==> config.mk <==
export PLATFORM = asap7
export DESIGN_NAME = mc8051_mc_dec_pipe
export DESIGN_NICKNAME = d
export VERILOG_FILES = /design/src/rtl/mc8051_mc_dec_pipe.sv
export SDC_FILE = /design/constraint.sdc
export NUM_CORES = 1
export LEC_CHECK = 0
export ABC_CLOCK_PERIOD_IN_PS = 309
export BUFFER_PORTS_ARGS = -buffer_cell BUFx4_ASAP7_75t_R
export CORE_ASPECT_RATIO = 2
export CORE_MARGIN = 1
export CORE_UTILIZATION = 54
export CORNER = BC
export CTS_CLUSTER_DIAMETER = 15
export DETAILED_ROUTE_END_ITERATION = 8
export PLACE_DENSITY = 0.88
export SKIP_LAST_GASP = 1
export SLEW_MARGIN = 20
export SYNTH_ARGS = -nofsm -noshare
export SYNTH_HDL_FRONTEND = slang
export SYNTH_SLANG_ARGS = --single-unit
==> constraint.sdc <==
# times in ps, capacitances in fF
create_clock -name clk -period 309 [get_ports clk]
set_input_delay 30.9 -clock clk [delete_from_list [all_inputs] [get_ports clk]]
set_output_delay 30.9 -clock clk [all_outputs]
set_load 1 [all_outputs]
==> src/rtl/mc8051_mc_dec_pipe.sv <==
// mc8051_mc_dec_pipe: registered microcode field decoder with handshake, stall/flush, repeat sequencing and illegal-word detection
module mc8051_mc_dec_pipe #(
  parameter int MCODE_WIDTH = 72,
  parameter int STEP_W = 3
) (
  input  logic                    clk,
  input  logic                    reset_n,
  input  logic [MCODE_WIDTH-1:0]  i_mc_b,
  input  logic                    i_mc_valid,
  output logic                    o_mc_ready,
  input  logic                    i_stall,
  input  logic                    i_flush,
  output logic                    o_dec_valid,
  output logic [STEP_W-1:0]       o_step,
  output logic                    o_last_step,
  output logic                    o_mc_err,
  output logic [2:0]              o_s2_fetch_mode_sel,
  output logic                    o_is_s2_update_pc,
  output logic [3:0]              o_s2_mem_addr_sel,
  output logic [2:0]              o_s3_fetch_mode_sel,
  output logic                    o_is_s3_update_pc,
  output logic [2:0]              o_s3_mem_addr_sel,
  output logic [2:0]              o_s5_write_mode_sel,
  output logic [3:0]              o_mem_wdata_sel,
  output logic [3:0]              o_s5_mem_addr_sel,
  output logic [2:0]              o_alu_in1_sel,
  output logic [2:0]              o_alu_in0_sel,
  output logic [4:0]              o_alu_mode,
  output logic [2:0]              o_op_psw_mode,
  output logic [2:0]              o_pc_reload_mode_sel,
  output logic [3:0]              o_jp_judg_mode,
  output logic [2:0]              o_reg_sor_sel,
  output logic [2:0]              o_reg_tar_sel,
  output logic [MCODE_WIDTH-65:0] o_mc_ext
);
  typedef enum logic [1:0] {IDLE, ISSUE, LAST} state_t;
  state_t state, state_nx;
  logic [STEP_W-1:0] step, rcnt, r_in, step_inc;
  logic [52:0] fld;
  logic [MCODE_WIDTH-65:0] ext;
  logic [62:0] hi_bits;
  logic err, accept, illegal;
  assign r_in = i_mc_b[63] ? i_mc_b[52+STEP_W:53] : '0;
  assign hi_bits = i_mc_b[62:0] >> (53 + STEP_W);
  assign illegal = (i_mc_b[63] & ~|i_mc_b[52+STEP_W:53]) | (|hi_bits);
  assign step_inc = step + STEP_W'(1);
  assign o_mc_ready = ~i_flush & ~i_stall & (state != ISSUE);
  assign accept = i_mc_valid & o_mc_ready;
  always_comb begin
    state_nx = i_flush ? IDLE :
               i_stall ? state :
               accept ? ((r_in == '0) ? LAST : ISSUE) :
               (state == ISSUE) ? ((step_inc == rcnt) ? LAST : ISSUE) : IDLE;
  end
  always_ff @(posedge clk or negedge reset_n) begin
    if (!reset_n) begin
      state <= IDLE;
      step  <= '0;
      rcnt  <= '0;
      fld   <= '0;
      ext   <= '0;
      err   <= 1'b0;
    end else begin
      state <= state_nx;
      if (i_flush) begin
        step <= '0;
        rcnt <= '0;
        fld  <= '0;
        ext  <= '0;
        err  <= 1'b0;
      end else if (i_stall) begin
        err <= 1'b0;
      end else begin
        err <= accept & illegal;
        if (accept) begin
          step <= '0;
          rcnt <= r_in;
          fld  <= i_mc_b[52:0];
          ext  <= i_mc_b[MCODE_WIDTH-1:64];
        end else if (state == ISSUE) begin
          step <= step_inc;
        end
      end
    end
  end
  assign o_dec_valid          = state != IDLE;
  assign o_last_step          = state == LAST;
  assign o_step               = step;
  assign o_mc_err             = err;
  assign o_is_s2_update_pc    = fld[0];
  assign o_s2_fetch_mode_sel  = fld[3:1];
  assign o_s2_mem_addr_sel    = fld[7:4];
  assign o_is_s3_update_pc    = fld[8];
  assign o_s3_fetch_mode_sel  = fld[11:9];
  assign o_s3_mem_addr_sel    = fld[14:12];
  assign o_mem_wdata_sel      = fld[18:15];
  assign o_s5_write_mode_sel  = fld[21:19];
  assign o_s5_mem_addr_sel    = fld[25:22];
  assign o_alu_mode           = fld[30:26];
  assign o_alu_in0_sel        = fld[33:31];
  assign o_alu_in1_sel        = fld[36:34];
  assign o_op_psw_mode        = fld[39:37];
  assign o_jp_judg_mode       = fld[43:40];
  assign o_pc_reload_mode_sel = fld[46:44];
  assign o_reg_tar_sel        = fld[49:47];
  assign o_reg_sor_sel        = fld[52:50];
  assign o_mc_ext             = ext;
endmodule

==> results.tsv <==
metric	value	unit
clock slew at reported path FFs	16	ps
height of the die	15.4	um
IO Port Bufs	144	
Psw	0.189	mW
Startpoint Class	flip-flop	
Filler cells	439	
total chip power	0.654	mW
Clock Tree Buf Depth	2	
Switching Share	28.9	%
CP Class	reg -> out	
Hold Path Class	in -> reg	
Slew HR	56.0	%
CTS tree	built	
post-cts resize count	0	
CP arrival	204	ps
Primary FF master, synth	DFFASRHQNx1	
Final nets	629	
Vias	3968	
register area	26.5	um2
sequential power share	36.4	%
WL M3	638	um
outcome	finished clean	
num ports	145	
mean cell area of the mapped netlist	0.144	um2
Total GRT Usage	10.7	%
register area share after synthesis	54.8	%
area of the multi-input gates	16.3	um2
M4 wire length	132	um
global route overflow	0	
Final setup viols	0	
fraction of layout cells with a size suffix above 1	41.9	%
highest clock rate	4.27	GHz
Num CTS Buffers	9	
Combinational Power Share	25.3	%
initial core utilization	55.1	%
Vias/cell	6.09	
period utilization	75.9	%
Worst Setup End Kind	output port	
CP required	278	ps
Peak supply drop	0.00254	V
detailed-route wire length per cell	1.83	um
pwr/cell area	9360	mW/mm2
initial DRC count	78	
DRC viols	0	
RSZ-0062 raised after global routing	no	
row cnt	49	
final RePlAce weighted congestion	0.539	
synthesized area	48.4	um2
clk sinks	70	
worst slack, placed	91.6	ps
drt pass-1 iters	4	
placed cells	623	
clk root buf	BUFx4	
DIE AREA	134	um2
Routed WL	1.19	mm
H-tree levels	3	
Yosys top cell area share	54.8	%
Clk pwr share	38.3	%
global-route wire length before repair	1.80	mm
Post-synth ARST share	100	%
die width	8.69	um
post-DP HPWL	872	um
flops & latches, synth	70	
synth top area cells	DFFASRHQNx1, AO21x1, OA211x2	
Worst-Margin Slew	141	ps
internal reg-to-reg setup slack	82	ps
pin count of the biggest net entering global routing	71	
M2 wire length	336	um
Power Internal	0.465	mW
fin cells	652	
ANT cells	0	
Synth top cells by count	INVx1, DFFASRHQNx1, AO21x1, OA211x2, AND3x1	
final worst-path setup slack	74.6	ps
core area	87.9	um2
YS warnings	1	
clk_skew	2.74	ps
number of global-route vias before repair	3878	
Final min period	234	ps
Leakage	35.9	nW
most frequent cell after synthesis	INVx1	
WHS	2.56	ps
Yosys cell types	25	
Post-Syn Instances	335	
Final TNS setup	0	ps
final hold violations	0	
remaining antenna violation count	0	
CP Max Fanout	43	
Area Growth Syn to Fin	44.4	%
area leader, netlist	DFFASRHQNx1	
max-slew violations	0	
Max Cap Viol	0	
Worst-Skew Late Latency	46	ps
==> sequential cells by signal (all words and copies together), names as in the netlist <==
signal and flops:
state 2, o_mc_err 1, o_mc_ext 8, o_step 3, fld 53, rcnt 3
==> power groups by stage <==
stage	Sequential, mW	Clock (mW)	Combinational, mW
global placement	0.244	0	0.158
floorplan	0.243	0	0.0856
global route	0.239	0.259	0.172
finish	0.238	0.250	0.165
detailed placement	0.244	0	0.160
CTS	0.238	0.250	0.160
==> repair_timing <==
item                                    CTS  global route
setup buffers                             0             0
hold endpoints to repair                  0            16
endpoints found under the setup margin    0             0
hold buffers                              0            16
==> area by class of cell <==
type | count | area share (%)
clock buffer | 13 | 2.42
inverter | 72 | 4.53
multi-input combinational | 166 | 23.4
tie | 70 | 4.38
tap | 98 | 4.09
sequential | 70 | 38.0
timing repair buffer | 163 | 23.2
==> layout by cell type, fill, tap and decap left out, drive strengths merged, types with 4 or more instances in the layout <==
master | synthesis | final
OR3 | 5 | 5
AND2 | 4 | 4
AND3 | 29 | 29
OA211 | 41 | 41
INV | 72 | 72
NAND2 | 5 | 5
DFFASRHQN | 70 | 70
BUF | 26 | 176
AO21 | 64 | 64
TIEHI | 1 | 70
==> metrics by stage <==
stage	utilization [%]	cell area, um2
after floorplan	-	51.4
after global placement	76.3	67.0
after detailed placement	76.3	67.0
after CTS	78.2	68.7
after global routing	79.5	69.9
final	79.5	69.9
==> critical path, cell delays in order, from the launching register on <==
cell and delay, ps:
DFFASRHQNx1 51, INVx2 13, OA21x2 22, BUFx3 34
BUFx4 33
==> path summary, 6_finish.rpt <==
kind,start,to,cells past startpoint
max,state[1],o_mc_ready,4
min,i_mc_b[2],fld[2],2
max reg2reg,state[1],rcnt[0],6
min reg2reg,o_mc_ext[2],o_mc_ext[2],3
max in group asynchronous,reset_n,fld[20],1
min in group asynchronous,reset_n,state[0],1
==> cell families (layout without fill, tap and decap cells) <==
kind of cell / Yosys count / after routing / share of synthesized area [%]
other: 1 / 70 / 0.0904
and+or+nand+nor: 53 / 53 / 10.0
DFF: 70 / 70 / 54.8
xor gates and xnor gates: 3 / 3 / 0.994
buffers and inverters: 98 / 248 / 11.4
AOI/OAI and AO/OA: 110 / 110 / 22.7
==> per-layer routing <==
metal / track usage [%] / vias up / part of all wire, %
M2: 18.7 / 2088 / 28
M7: 0 / - / 0
M3: 23.5 / 319 / 54
M4: 4.69 / 88 / 11
M1: - / 1471 / -
M5: 5.48 / 2 / 7.1
M6: 0 / 0 / 0
No activity file was read; power rests on OpenSTA's default activity.
